--- src/rtl/echo_ram_drain.sv ---
// Drains each captured echo frame from the 128x25 capture RAM onto an AXI4-Stream master.
// Define ECHO_DRAIN_HDR_EN to prepend a {A5, seq, 00, count} header beat to every frame.
module echo_ram_drain #(
  parameter int DATA_W = 25,
  parameter int ADDR_W = 7,
  parameter int DEPTH  = 128,
  parameter int OUT_W  = 32
) (
  input  logic              clk,
  input  logic              rst,
  input  logic              sending,
  output logic [ADDR_W-1:0] read_add,
  output logic              rd_en,
  input  logic [DATA_W-1:0] read_data,
  output logic [OUT_W-1:0]  m_tdata,
  output logic              m_tvalid,
  input  logic              m_tready,
  output logic              m_tlast,
  output logic              busy,
  output logic              ovr
);
  localparam int CW = ADDR_W + 1;

`ifdef ECHO_DRAIN_HDR_EN
  typedef enum logic [2:0] {IDLE = 3'd0, CAPT = 3'd1, HDR = 3'd2, RD = 3'd3,
                            WAIT = 3'd4, SEND = 3'd5} state_t;
`else
  typedef enum logic [2:0] {IDLE = 3'd0, CAPT = 3'd1, RD = 3'd3,
                            WAIT = 3'd4, SEND = 3'd5} state_t;
`endif

  state_t            state_q, state_d;
  logic [CW-1:0]     cnt_q, cnt_d;
  logic [ADDR_W-1:0] idx_q, idx_d;
  logic [OUT_W-1:0]  tdata_d;
  logic              tvalid_d, tlast_d, ovr_d;
  logic              sending_q;
  logic              ign_q, ign_d;
  logic              sat_q, sat_d;
  logic              drain;
`ifdef ECHO_DRAIN_HDR_EN
  logic [7:0]        seq_q, seq_d;
`endif

  assign read_add = idx_q;
  assign rd_en    = (state_q == RD);
  assign busy     = (state_q != IDLE);

  always_ff @(posedge clk or posedge rst) begin
    if (rst) begin
      state_q   <= IDLE;
      cnt_q     <= '0;
      idx_q     <= '0;
      m_tdata   <= '0;
      m_tvalid  <= 1'b0;
      m_tlast   <= 1'b0;
      ovr       <= 1'b0;
      sending_q <= 1'b0;
      ign_q     <= 1'b0;
      sat_q     <= 1'b0;
`ifdef ECHO_DRAIN_HDR_EN
      seq_q     <= '0;
`endif
    end else begin
      state_q   <= state_d;
      cnt_q     <= cnt_d;
      idx_q     <= idx_d;
      m_tdata   <= tdata_d;
      m_tvalid  <= tvalid_d;
      m_tlast   <= tlast_d;
      ovr       <= ovr_d;
      sending_q <= sending;
      ign_q     <= ign_d;
      sat_q     <= sat_d;
`ifdef ECHO_DRAIN_HDR_EN
      seq_q     <= seq_d;
`endif
    end
  end

  always_comb begin
    state_d  = state_q;
    cnt_d    = cnt_q;
    idx_d    = idx_q;
    tdata_d  = m_tdata;
    tvalid_d = m_tvalid;
    tlast_d  = m_tlast;
    ovr_d    = 1'b0;
    sat_d    = sat_q;
`ifdef ECHO_DRAIN_HDR_EN
    seq_d    = seq_q;
`endif
    drain    = (state_q != IDLE) && (state_q != CAPT);
    // A new write burst while draining clobbers the RAM: flag it, then lock out until sending drops.
    if (drain && sending && !sending_q) ovr_d = 1'b1;
    ign_d = ign_q;
    if (!sending) ign_d = 1'b0;
    else if (drain) ign_d = 1'b1;

    case (state_q)
      IDLE: if (sending && !ign_q) begin
        state_d = CAPT;
        cnt_d   = CW'(1);
        sat_d   = 1'b0;
      end
      CAPT: begin
        if (sending) begin
          if (cnt_q < CW'(DEPTH)) cnt_d = cnt_q + CW'(1);
          else if (!sat_q) begin
            ovr_d = 1'b1;
            sat_d = 1'b1;
          end
        end else begin
          idx_d = '0;
`ifdef ECHO_DRAIN_HDR_EN
          state_d  = HDR;
          tdata_d  = OUT_W'({8'hA5, seq_q, 8'h00, 8'(cnt_q)});
          tvalid_d = 1'b1;
          tlast_d  = 1'b0;
`else
          state_d = RD;
`endif
        end
      end
`ifdef ECHO_DRAIN_HDR_EN
      HDR: if (m_tready) begin
        tvalid_d = 1'b0;
        state_d  = RD;
      end
`endif
      RD: state_d = WAIT;
      WAIT: begin
        tdata_d  = OUT_W'(read_data);
        tvalid_d = 1'b1;
        tlast_d  = ({1'b0, idx_q} == cnt_q - CW'(1));
        state_d  = SEND;
      end
      SEND: if (m_tready) begin
        tvalid_d = 1'b0;
        tlast_d  = 1'b0;
        if (m_tlast) begin
          // sending high on the first IDLE cycle must not start a frame
          ign_d   = 1'b1;
          state_d = IDLE;
`ifdef ECHO_DRAIN_HDR_EN
          seq_d   = seq_q + 8'd1;
`endif
        end else begin
          idx_d   = idx_q + ADDR_W'(1);
          state_d = RD;
        end
      end
      default: state_d = IDLE;
    endcase
  end
endmodule

--- config.mk ---
export PLATFORM = ihp-sg13g2
export DESIGN_NAME = echo_ram_drain
export DESIGN_NICKNAME = d
export VERILOG_FILES = /design/src/rtl/echo_ram_drain.sv
export SDC_FILE = /design/constraint.sdc
export NUM_CORES = 1
export LEC_CHECK = 0
export ABC_AREA = 1
export BUFFER_PORTS_ARGS = -buffer_cell sg13g2_buf_2
export CAP_MARGIN = 5
export CORE_MARGIN = 22
export CORE_UTILIZATION = 53
export DETAILED_ROUTE_END_ITERATION = 10
export PLACE_DENSITY = 0.92
export SLEW_MARGIN = 20
export SYNTH_ARGS = -nofsm -noshare
export SYNTH_HDL_FRONTEND = slang
export SYNTH_SLANG_ARGS = --single-unit
--- constraint.sdc ---
create_clock -name clk -period 1.35 [get_ports clk]
set_input_delay 0.135 -clock clk [delete_from_list [all_inputs] [get_ports clk]]
set_output_delay 0.135 -clock clk [all_outputs]
set_load 0.03 [all_outputs]
# Yosys cells after proc, flatten, opt, wreduce, memory -nomap -nowiden
# Cells that the tools add are included.
# classes
reduce_logical	16
addsub	3
muxes	30
magnitude_cmp	1
n_eq_ne	13
# ops
operator	n
$mux 8	3
$mux 7	3
$pmux 8 s2	1
$pmux 3 s5	1
$mux 1	14
$ne 2x2->1 const B	7
$pmux 7 s2	1
$reduce_and 4->1	3
$mux 3	3
$add 8x1->8 const B	1
$eq 7x8->1	1
$lt 8x8->1 const B	1
$sub 8x1->8 const B	1
$add 7x1->7 const B	1
$eq 3x3->1 const B	2
$pmux 1 s2	3
$reduce_bool 2->1	3
$logic_and 1x1->1	4
$eq 3x1->1 const B	1
$eq 3x2->1 const B	1
$logic_not 3->1	1
$ne 3x1->1 const B	1
$reduce_and 3->1	1
$reduce_bool 3->1	1
3 further kinds	4
# word_totals
out_inout_bits	44
elab_cells	73
regBits	49
input_bits	29

# Logic depth before layout (Yosys ltp)
# Gate-level depths: netlist of the first run.
# logic_depth
depth_word	9
ltp_mapped	11
depth_no_buf	10

# Least setup slack after synthesis of the first run
# OpenSTA, ideal clock, no wires.
# synth_path
kind	register to register
from	reg state_q[1]
to	reg m_tdata[10]
synth_period_minus_slack_ns	1.110
t_arrival_ns	0.993
t_required_ns	1.233
slack_ns	0.240
stages_incl_launch_ff	11
setup_ns	0.117
path_buffers	2
cell_sequence	dfrbpq_1 inv_4 nand3_1 inv_4 nand2_2 and2_2 inv_4 nor2_2 buf_8 buf_16 mux2_1
# synth_between
elab_chain_cells	1
# synth_rtl
element	line	source
start, declared	32	state_t state_q, state_d;
start signal, assigned	65	state_q <= state_d;
$eq 3x3->1	100	case (state_q)
end signal, assigned	68	m_tdata <= tdata_d;
end, declared	15	output logic [OUT_W-1:0] m_tdata,
# Every way passes these cells.
# A chain may end at the register's enable or synchronous reset.

# Worst setup path in the final report of the first run
# layout_path
from	reg state_q[1]
to	reg m_tdata[22]
# The elaborated chain is that of the path after synthesis.

==> flow_metrics.env, run 1 <==
export IMPL_grt_pass1_vias=1926
export IMPL_synth_top_area_share_pct=54.9
export IMPL_comb_power_share_pct=38.2
export IMPL_holdPathEnd="m_tdata[24]"
export IMPL_n_antenna_cell=0
export IMPL_crit_fanout=8
export IMPL_hold_viol_final=0
export IMPL_avgSynthCellArea_um2=17.8
export IMPL_swShare_pct=31.7
export IMPL_fillers=367
export IMPL_ys_seq_elements=49
export IMPL_place_area_mm2=0.00499
export IMPL_path_clk_slew_ps=50
export IMPL_relSlewSlack_pct=90.0
export IMPL_grt_use_total_pct=6.73
export IMPL_syn2layout_area_growth_pct=18.8
export IMPL_synth_seq_area_share_pct=54.9
export IMPL_clk_latency_ps=240
export IMPL_power_density_mw_per_mm2=1120
export IMPL_worst_endpoint_arrival_ps=1350
export IMPL_grt_pass1_wl_um=13000
export IMPL_design_area_mm2=0.00519
export IMPL_period_needed_ps=1230
export IMPL_wl_metal2_um=4930
export IMPL_cts_buffers=9
export IMPL_die_w_um=135
export IMPL_worst_slew_pin_slew_ps=251
export IMPL_vdd_drop_max_mv=7.29
export IMPL_synth_common_cells="dfrbpq_1, nand2_1, inv_1"
export IMPL_viasPerCell=5.74
export IMPL_hold_depth=2
export IMPL_hp_start="read_data[24]"
export IMPL_die_h_um=135
export IMPL_r2r_start="state_q[1]"
export IMPL_hp_class="in2reg"
export IMPL_cts_tree="done"
export IMPL_core_area_mm2=0.00789
export IMPL_metal3_length_um=3390
export IMPL_skew_ps=4.96
export IMPL_synth_most_common_cell="dfrbpq_1"
export IMPL_dr_pass1_iters=4
export IMPL_initial_core_util_pct=55.4
export IMPL_netlist_area_mm2=0.00437
export IMPL_required_ps=1470
export IMPL_internal_power_mw=3.97
export IMPL_grt_overflow_total=0
export IMPL_htree_levels=3
export IMPL_r2r_end="m_tdata[22]"
export IMPL_hpwlAfterDp_um=6950
export IMPL_vias=1946
export IMPL_status="complete, no violations"
export IMPL_regToRegSetupSlack_ps=120
export IMPL_grt_max_degree=9
export IMPL_yosysWarnings=1
export IMPL_setup_viol=0
export IMPL_io_pins=73
export IMPL_drtIter0Drc=120
export IMPL_nWellTaps=0
export IMPL_layout_drive_gt1_share_pct=29.5
export IMPL_ys_types=29
export IMPL_wl_metal4_um=321
export IMPL_total_leakage_power_nw=203
export IMPL_path_class="reg2reg"
export IMPL_setup_worst_path_start_class="flop"
export IMPL_rows=23
export IMPL_switchingPower_mw=1.85
export IMPL_r2r_cells=9
export IMPL_pwr_share_seq_pct=51.6
export IMPL_drcViolationCount=0
export IMPL_fmax_ghz=0.812
export IMPL_antenna_found_initial=0
export IMPL_period_share_pct=91.2
export IMPL_port_buffers=65
export IMPL_dieArea_mm2=0.0182
export IMPL_power_share_clock_pct=10.2
export IMPL_drv_fanout=0
export IMPL_gp_congestion=0.512
export IMPL_num_nets_final=363
export IMPL_final_util_pct=65.9
export IMPL_maxCapViolCount=0
export IMPL_cts_buffer_depth=2
export IMPL_critPathCaptureType="flop"
export IMPL_slew_violations=0
export IMPL_top_layer_used="Metal4"
export IMPL_syn_inst=246
export IMPL_wirelength_um=8650
export IMPL_ant_nets=0
export IMPL_synthFlopType="dfrbpq_1"
export IMPL_clock_sinks=49
export IMPL_yosysTopAreaCell="dfrbpq_1"
export IMPL_root_buffer="buf_4"
export IMPL_routedWlPerCell_um=25.5
export IMPL_yosys_top_cells_area="dfrbpq_1, mux2_1, nand2_1, nand3_1, mux2_2"
repair_timing:
action	in CTS	in global routing
setup endpoints to repair	0	13
endpoints found under the hold margin	0	1
setup buffers	0	2
gates resized for setup	0	3
hold buffers	0	1
cells by family after synthesis:
logic type / after synthesis / share of synthesized area [%]
mux: 25 / 10.7
simple gates: 100 / 18.8
compound gates: 29 / 6.27
xor+xnor: 4 / 1.33
buf+inv: 38 / 7.80
flops: 49 / 54.9
other cells: 1 / 0.166
worst max-delay path, stage by stage (launching register included):
cell and delay (ps):
dfrbpq_1 250, inv_4 50, nand3_1 80, inv_4 70, nand2_2 40, and2_2 120
inv_4 30, nor2_2 100, buf_2 170, mux2_2 200
placed cells by master (no fill, tap or decap), types with 3 or more instances in the layout:
cell type and count:
mux2_2 7, inv_4 3, nor2_1 16, tielo 7, buf_1 10, nand2_2 3
dfrbpq_1 49, nand3b_1 3, a21oi_1 14, mux2_1 18, buf_2 68, nand2_1 43
nand2b_1 4, inv_1 28, nor2_2 3, inv_2 3, buf_8 3, nand3_1 21
buf_4 9, o21ai_1 11
final cells by class:
type / instances / area [µm²] / area share (%)
clock buffers: 9 / 131 / 2.51
tie cells: 7 / 50.8 / 0.978
flip-flops and latches: 49 / 2400 / 46.2
inverters: 27 / 169 / 3.25
multi-input cells: 158 / 1630 / 31.4
clock inverters: 7 / 38.1 / 0.733
repair buffers: 82 / 777 / 14.9
stage by stage:
stage                     cells  power (mW)  setup WS, ps  TNS (ps)  hold slack, ps
after floorplan             252        4.61           150         0             167
after global placement      320        5.15           108         0             254
after detailed placement    320        5.21          89.5         0             258
after CTS                   336        5.81          53.4         0            3.59
after global routing        339        6.10         -2.79     -2.79            54.5
final                       339        5.82           119         0            82.3
sequential cells by signal, indices dropped and copies added, names as in the netlist, 3 cells and up:
signal / count
cnt_q: 8
m_tdata: 25
read_add: 7
state_q: 3
power groups by stage:
stage	logic (mW)	clock network, mW	registers [mW]
6_report	2.23	0.592	3.00
5_1_grt	2.38	0.667	3.05
4_1_cts	2.20	0.609	3.01
3_5_place_dp	2.18	0	3.03
3_3_place_gp	2.13	0	3.01
2_1_floorplan	1.24	0	3.37
layer usage:
layer | vias up | global-route usage, %
Metal5 | - | 0
Metal4 | 0 | 0.158
Metal3 | 60 | 9.45
Metal2 | 870 | 18.5
Metal1 | 1016 | -
worst max path at each step:
stage                           from          end  slack [ps]  depth (start not counted)
after floorplan                  rst     cnt_q[0]         150                          1
after global placement    state_q[1]  read_add[3]         110                          9
after detailed placement  state_q[1]  m_tdata[22]          90                          9
after CTS                 state_q[1]  read_add[4]          50                          9
after global routing      state_q[1]     cnt_q[3]          -3                          9
final                     state_q[1]  m_tdata[22]         120                          9
(Power assumes the default switching activity.)
==> run 2, diff against run 1 <==
--- a/config.mk
+++ b/config.mk
@@ -11,6 +11,7 @@
 export CORE_MARGIN = 22
 export CORE_UTILIZATION = 53
 export DETAILED_ROUTE_END_ITERATION = 10
+export MAX_ROUTING_LAYER = Metal4
 export PLACE_DENSITY = 0.92
 export SLEW_MARGIN = 20
 export SYNTH_ARGS = -nofsm -noshare
==> run 2 against run 1 <==
Flip-flop and latch count unchanged; sequential share of layout area unchanged; register-to-register slack barely moved; highest routed layer unchanged; critical endpoint unchanged; core utilization is the same; clock skew increased by 1.3 ps; sequential power about the same; largest power group unchanged; setup slack better by 2.1 ps.
==> flow_metrics.env, run 2 (synthesis results as in run 1) <==
export IMPL_worst_slew_pin_slew_ps=253
export IMPL_required_ps=1470
export IMPL_setup_tns_ps=0
export IMPL_period_share_pct=91.0
export IMPL_n_antenna_cell=0
export IMPL_core_area_mm2=0.00789
export IMPL_fillers=367
export IMPL_critPathCaptureType="flop"
export IMPL_cts_tree="done"
export IMPL_grt_busiest_layer="Metal2"
export IMPL_htree_levels=3
export IMPL_dr_pass1_iters=4
export IMPL_crit_path_max_incr_delay_ps=250
export IMPL_root_buffer="buf_4"
export IMPL_initial_core_util_pct=55.4
export IMPL_grt_pass1_wl_um=13000
export IMPL_cp_cell_sequence="inv_4 > nand3_1 > inv_4 > nand2_2 > and2_2 > inv_4 > nor2_2 > buf_2 > mux2_2"
export IMPL_io_pins=73
export IMPL_multi_input_area_mm2=0.00163
export IMPL_rows=23
export IMPL_final_util_pct=65.9
export IMPL_period_needed_ps=1230
export IMPL_grt_max_degree=9
export IMPL_grt_use_total_pct=9.39
export IMPL_gp_congestion=0.633
export IMPL_grt_pass1_vias=1939
export IMPL_critPathBufInv=4
export IMPL_relSlewSlack_pct=89.9
export IMPL_place_area_mm2=0.00499
export IMPL_dieArea_mm2=0.0182
export IMPL_slew_violations=0
export IMPL_fmax_ghz=0.814
export IMPL_num_nets_final=363
export IMPL_skew_ps=6.27
export IMPL_maxCapViolCount=0
export IMPL_worst_endpoint_arrival_ps=1350
export IMPL_final_common_cell="buf_2"
export IMPL_port_buffers=65
export IMPL_status="complete, no violations"
export IMPL_drtIter0Drc=134
export IMPL_cts_buffers=9
export IMPL_register_area_mm2=0.00240
export IMPL_antenna_found_initial=0
export IMPL_setup_viol=0
export IMPL_crit_top_cell="inv_4"
export IMPL_largest_reg_flops=25
export IMPL_clock_sinks=49
export IMPL_critPathTopFamily="simple AND/OR/NAND/NOR gates"
export IMPL_path_class="reg2reg"
export IMPL_die_h_um=135
export IMPL_layout_drive_gt1_share_pct=29.5
export IMPL_design_area_mm2=0.00519
export IMPL_drcViolationCount=0
export IMPL_power_density_mw_per_mm2=1120
export IMPL_nWellTaps=0
export IMPL_finalPower_mw=5.82
export IMPL_path_clk_slew_ps=50
export IMPL_critPathSlowestCell="dfrbpq_1"
export IMPL_hold_viol_final=0
export IMPL_cts_buffer_depth=2
export IMPL_vias=1926
export IMPL_use_metal3_pct=9.44
export IMPL_hp_class="in2reg"
export IMPL_top_register="m_tdata"
export IMPL_clk_latency_ps=240
export IMPL_grt_use_metal4_pct=0.238
export IMPL_die_w_um=135
export IMPL_use_metal2_pct=18.5
export IMPL_final_cell_mix="buf_2, dfrbpq_1, nand2_1"
export IMPL_hpwlAfterDp_um=6950
export IMPL_syn2layout_area_growth_pct=18.8
export IMPL_grt_overflow_total=0
export IMPL_routedWlPerCell_um=25.6
export IMPL_crit_fanout=8
export IMPL_fin_cells=339
export IMPL_vdd_drop_max_mv=7.31
export IMPL_viasPerCell=5.68
export IMPL_drv_fanout=0
export IMPL_total_leakage_power_nw=203
export IMPL_wirelength_um=8680
export IMPL_place_inst=320
export IMPL_ant_nets=0
export IMPL_setup_worst_path_start_class="flop"
[run 2: cell counts in the layout (fill, tap and decap cells not counted)]
Identical to the previous run, type by type.
[run 2: path summary, 6_finish.rpt]
path	slack, ps	start	to	cells after the start
max	120	state_q[1]	m_tdata[22]	9
min reg2reg	300	sat_q	sat_q	2
max in group asynchronous	730	rst	m_tdata[5]	4
min	80	read_data[24]	m_tdata[24]	2
min in group asynchronous	280	rst	m_tdata[13]	2
max reg2reg	120	state_q[1]	m_tdata[22]	9
[run 2: layout make-up]
type / count / share of cell area (%)
timing repair buffer: 82 / 14.9
sequential: 49 / 46.2
tie: 7 / 0.978
clock inverter: 7 / 0.733
multi-input combinational: 158 / 31.4
inverter: 27 / 3.25
clock buffer: 9 / 2.51
[run 2: repair_timing]
| item | CTS | global route |
|---|---|---|
| setup buffers | 0 | 2 |
| hold buffers | 0 | 1 |
| endpoints found under the setup margin | 0 | 13 |
| gates resized for setup | 0 | 3 |
| endpoints found under the hold margin | 0 | 1 |
[run 2: per-layer routing]
layer,up-vias,routed length [µm]
Metal1,1016,-
Metal2,861,4930
Metal3,49,3410
Metal4,0,331
Metal5,-,0
[run 2: power by group]
part	total (mW)	switching, mW	internal [mW]
Combinational	2.22	1.26	0.954
Sequential	3.00	0.245	2.76
Clock	0.596	0.334	0.261
[run 2: per-stage QoR]
stage | setup slack [ps] | hold slack (ps)
final | 121 | 80.9
after global routing | -2.36 | 54.6
after CTS | 53.4 | 3.59
after detailed placement | 89.5 | 258
after global placement | 108 | 254
after floorplan | 150 | 167
[run 2: worst reg2reg max path, stage delays in order, from the launching register on]
cell      delay (ps)
dfrbpq_1         250
inv_4             50
nand3_1           80
inv_4             70
nand2_2           40
and2_2           120
inv_4             30
nor2_2           100
buf_2            170
mux2_2           200
==> run 3, diff against run 2 <==
--- a/config.mk
+++ b/config.mk
@@ -5,14 +5,13 @@
 export SDC_FILE = /design/constraint.sdc
 export NUM_CORES = 1
 export LEC_CHECK = 0
-export ABC_AREA = 1
 export BUFFER_PORTS_ARGS = -buffer_cell sg13g2_buf_2
 export CAP_MARGIN = 5
 export CORE_MARGIN = 22
-export CORE_UTILIZATION = 53
+export CORE_UTILIZATION = 52
 export DETAILED_ROUTE_END_ITERATION = 10
 export MAX_ROUTING_LAYER = Metal4
-export PLACE_DENSITY = 0.92
+export PLACE_DENSITY = 0.91
 export SLEW_MARGIN = 20
 export SYNTH_ARGS = -nofsm -noshare
 export SYNTH_HDL_FRONTEND = slang
==> run 3 against run 2 <==
Die area is essentially flat; sequential share of layout area up 1.0 points; register-to-register slack better by 50 ps; synthesized area decreased by 1.9%; setup slack improved by 47 ps; clock power down 2%; global-route usage shrank 0.44 points; non-clock buffer count rose by 3; worst hold slack gained 10 ps; final area shrank 2.1%; critical path type unchanged.
==> flow_metrics.env, run 3 <==
export IMPL_grt_pass1_wl_um=12500
export IMPL_grt_pass1_vias=1865
export IMPL_nWellTaps=0
export IMPL_drtIter0Drc=92
export IMPL_total_leakage_power_nw=204
export IMPL_cts_buffers=9
export IMPL_syn2layout_area_growth_pct=18.5
export IMPL_yosys_area_share_simple_pct=15.4
export IMPL_path_clk_slew_ps=50
export IMPL_crit_path_max_incr_delay_ps=210
export IMPL_die_h_um=135
export IMPL_cp_cell_sequence="buf_1 > nor2b_1 > nand2_2 > nor2_2 > nand3_1 > o21ai_1"
export IMPL_gp_congestion=0.663
export IMPL_critPathSlowestCell="dfrbpq_1"
export IMPL_maxCapViolCount=0
export IMPL_synth_compound_area_share_pct=7.06
export IMPL_avgSynthCellArea_um2=19.7
export IMPL_synth_top_area_share_pct=56.0
export IMPL_port_buffers=65
export IMPL_synth_seq_area_share_pct=56.0
export IMPL_ys_types=31
export IMPL_hp_class="in2reg"
export IMPL_setup_tns_ps=0
export IMPL_clk_latency_ps=230
export IMPL_fmax_ghz=0.846
export IMPL_holdBufCountCts=0
export IMPL_rows=23
export IMPL_hold_worst_slack_ps=91.1
export IMPL_final_cell_mix="buf_2, dfrbpq_1, mux2_1"
export IMPL_setup_viol=0
export IMPL_period_share_pct=87.5
export IMPL_status="complete, no violations"
export IMPL_io_pins=73
export IMPL_num_nets_final=331
export IMPL_postCtsSetupBuffers=0
export IMPL_routedWlPerCell_um=26.9
export IMPL_netlist_area_mm2=0.00429
export IMPL_vias=1773
export IMPL_cts_resized=0
export IMPL_cts_buffer_depth=2
export IMPL_die_w_um=135
export IMPL_synthMuxAreaShare_pct=11.0
export IMPL_dr_pass1_iters=4
export IMPL_setup_worst_path_start_class="flop"
export IMPL_grt_max_degree=9
export IMPL_ys_seq_elements=49
export IMPL_core_area_mm2=0.00789
export IMPL_yosysTopAreaCell="dfrbpq_1"
export IMPL_htree_levels=3
export IMPL_antenna_found_initial=0
export IMPL_n_antenna_cell=0
export IMPL_path_class="reg2reg"
export IMPL_synth_common_cells="dfrbpq_1, mux2_1, o21ai_1"
export IMPL_synth_xor_area_share_pct=5.41
export IMPL_required_ps=1460
export IMPL_largest_reg_flops=25
export IMPL_yosys_top_cells_area="dfrbpq_1, mux2_1, o21ai_1, xor2_1, nor2_1"
export IMPL_top_register="m_tdata"
export IMPL_synth_comb_area_leader="simple AND/OR/NAND/NOR gates"
export IMPL_hpwlAfterDp_um=6640
export IMPL_synth_most_common_cell="dfrbpq_1"
export IMPL_power_density_mw_per_mm2=1050
export IMPL_relSlewSlack_pct=90.3
export IMPL_grt_overflow_total=0
export IMPL_grt_use_total_pct=8.95
export IMPL_yosysWarnings=1
export IMPL_drcViolationCount=0
export IMPL_design_area_mm2=0.00508
export IMPL_clock_sinks=49
export IMPL_period_needed_ps=1180
export IMPL_place_area_mm2=0.00492
export IMPL_root_buffer="buf_4"
export IMPL_wirelength_um=8260
export IMPL_cts_tree="done"
export IMPL_crit_fanout=7
export IMPL_critPathCaptureType="flop"
export IMPL_slew_violations=0
export IMPL_worst_endpoint_arrival_ps=1290
export IMPL_syn_inst=218
export IMPL_hold_viol_final=0
export IMPL_drv_fanout=0
export IMPL_dieArea_mm2=0.0182
export IMPL_viasPerCell=5.78
export IMPL_final_util_pct=64.5
export IMPL_skew_ps=6.65
export IMPL_vdd_drop_max_mv=6.69
export IMPL_worst_slew_pin_slew_ps=242
export IMPL_layout_drive_gt1_share_pct=29.0
export IMPL_synthFlopType="dfrbpq_1"
export IMPL_initial_core_util_pct=54.4
export IMPL_ant_nets=0
export IMPL_finalPower_mw=5.34
export IMPL_rsz0062_at_grt="no"
export IMPL_final_common_cell="buf_2"
run 3: cell count changes in the layout (fill, tap and decap cells not counted), moves of 3 or more:
| cell | before | now |
|---|---|---|
| mux2_1 | 18 | 26 |
| nand2_1 | 43 | 9 |
| mux2_2 | 7 | 0 |
| inv_2 | 3 | 0 |
| xor2_1 | 2 | 11 |
| inv_4 | 3 | 0 |
| nand3_1 | 21 | 6 |
| xnor2_1 | 2 | 5 |
| nand4_1 | 2 | 8 |
| o21ai_1 | 11 | 18 |
| inv_1 | 28 | 13 |
| a21oi_1 | 14 | 8 |
| buf_2 | 68 | 72 |
| and2_1 | 0 | 5 |
run 3: cells by family (layout without fill, tap and decap cells):
logic type      after synthesis  in the layout
compound gates               31             31
xor+xnor                     16             16
buf+inv                      24            107
flops                        49             49
mux                          26             26
other cells                   1              7
simple gates                 71             71
run 3: critical path: cells and delay by family (launching register included):
kind | cells | cell delay (ps)
simple gates | 4 | 620
buf+inv | 1 | 140
flops | 1 | 210
compound gates | 1 | 90
run 3: through the flow:
| stage | setup WS, ps | instances |
|---|---|---|
| global placement | 240 | 291 |
| floorplan | 150 | 224 |
| finish | 168 | 307 |
| CTS | 169 | 307 |
| global route | 36.8 | 307 |
| detailed placement | 188 | 291 |
run 3: area by class of cell:
class,instances,area (µm²)
clock buffer,9,131
clock inverter,7,38.1
fill,396,2800
inverter,6,32.7
multi-input combinational,144,1670
sequential,49,2400
tie,7,50.8
timing repair buffer,85,764
run 3: report_power, final:
group	internal (mW)	switching [mW]
clock	0.261	0.322
sequential	2.70	0.249
combinational	0.764	1.04
run 3: worst paths after layout:
| check | start | to | slack (ps) | cells after the start |
|---|---|---|---|---|
| hold / removal | sending | ovr | 90 | 2 |
| hold reg to reg | sat_q | sat_q | 310 | 2 |
| setup reg to reg | state_q[2] | cnt_q[2] | 170 | 6 |
| max in group asynchronous | rst | read_add[1] | 800 | 4 |
| setup / recovery | state_q[2] | cnt_q[2] | 170 | 6 |
| min in group asynchronous | rst | m_tdata[13] | 260 | 2 |
run 3: routing by layer:
layer / wire length [µm] / up-vias / GRT usage [%] / share of wire [%]
Metal3: 3690 / 18 / 9.67 / 45
Metal1: - / 943 / - / -
Metal4: 86 / 0 / 0 / 1.0
Metal2: 4480 / 812 / 16.9 / 54
Metal5: 0 / - / - / 0
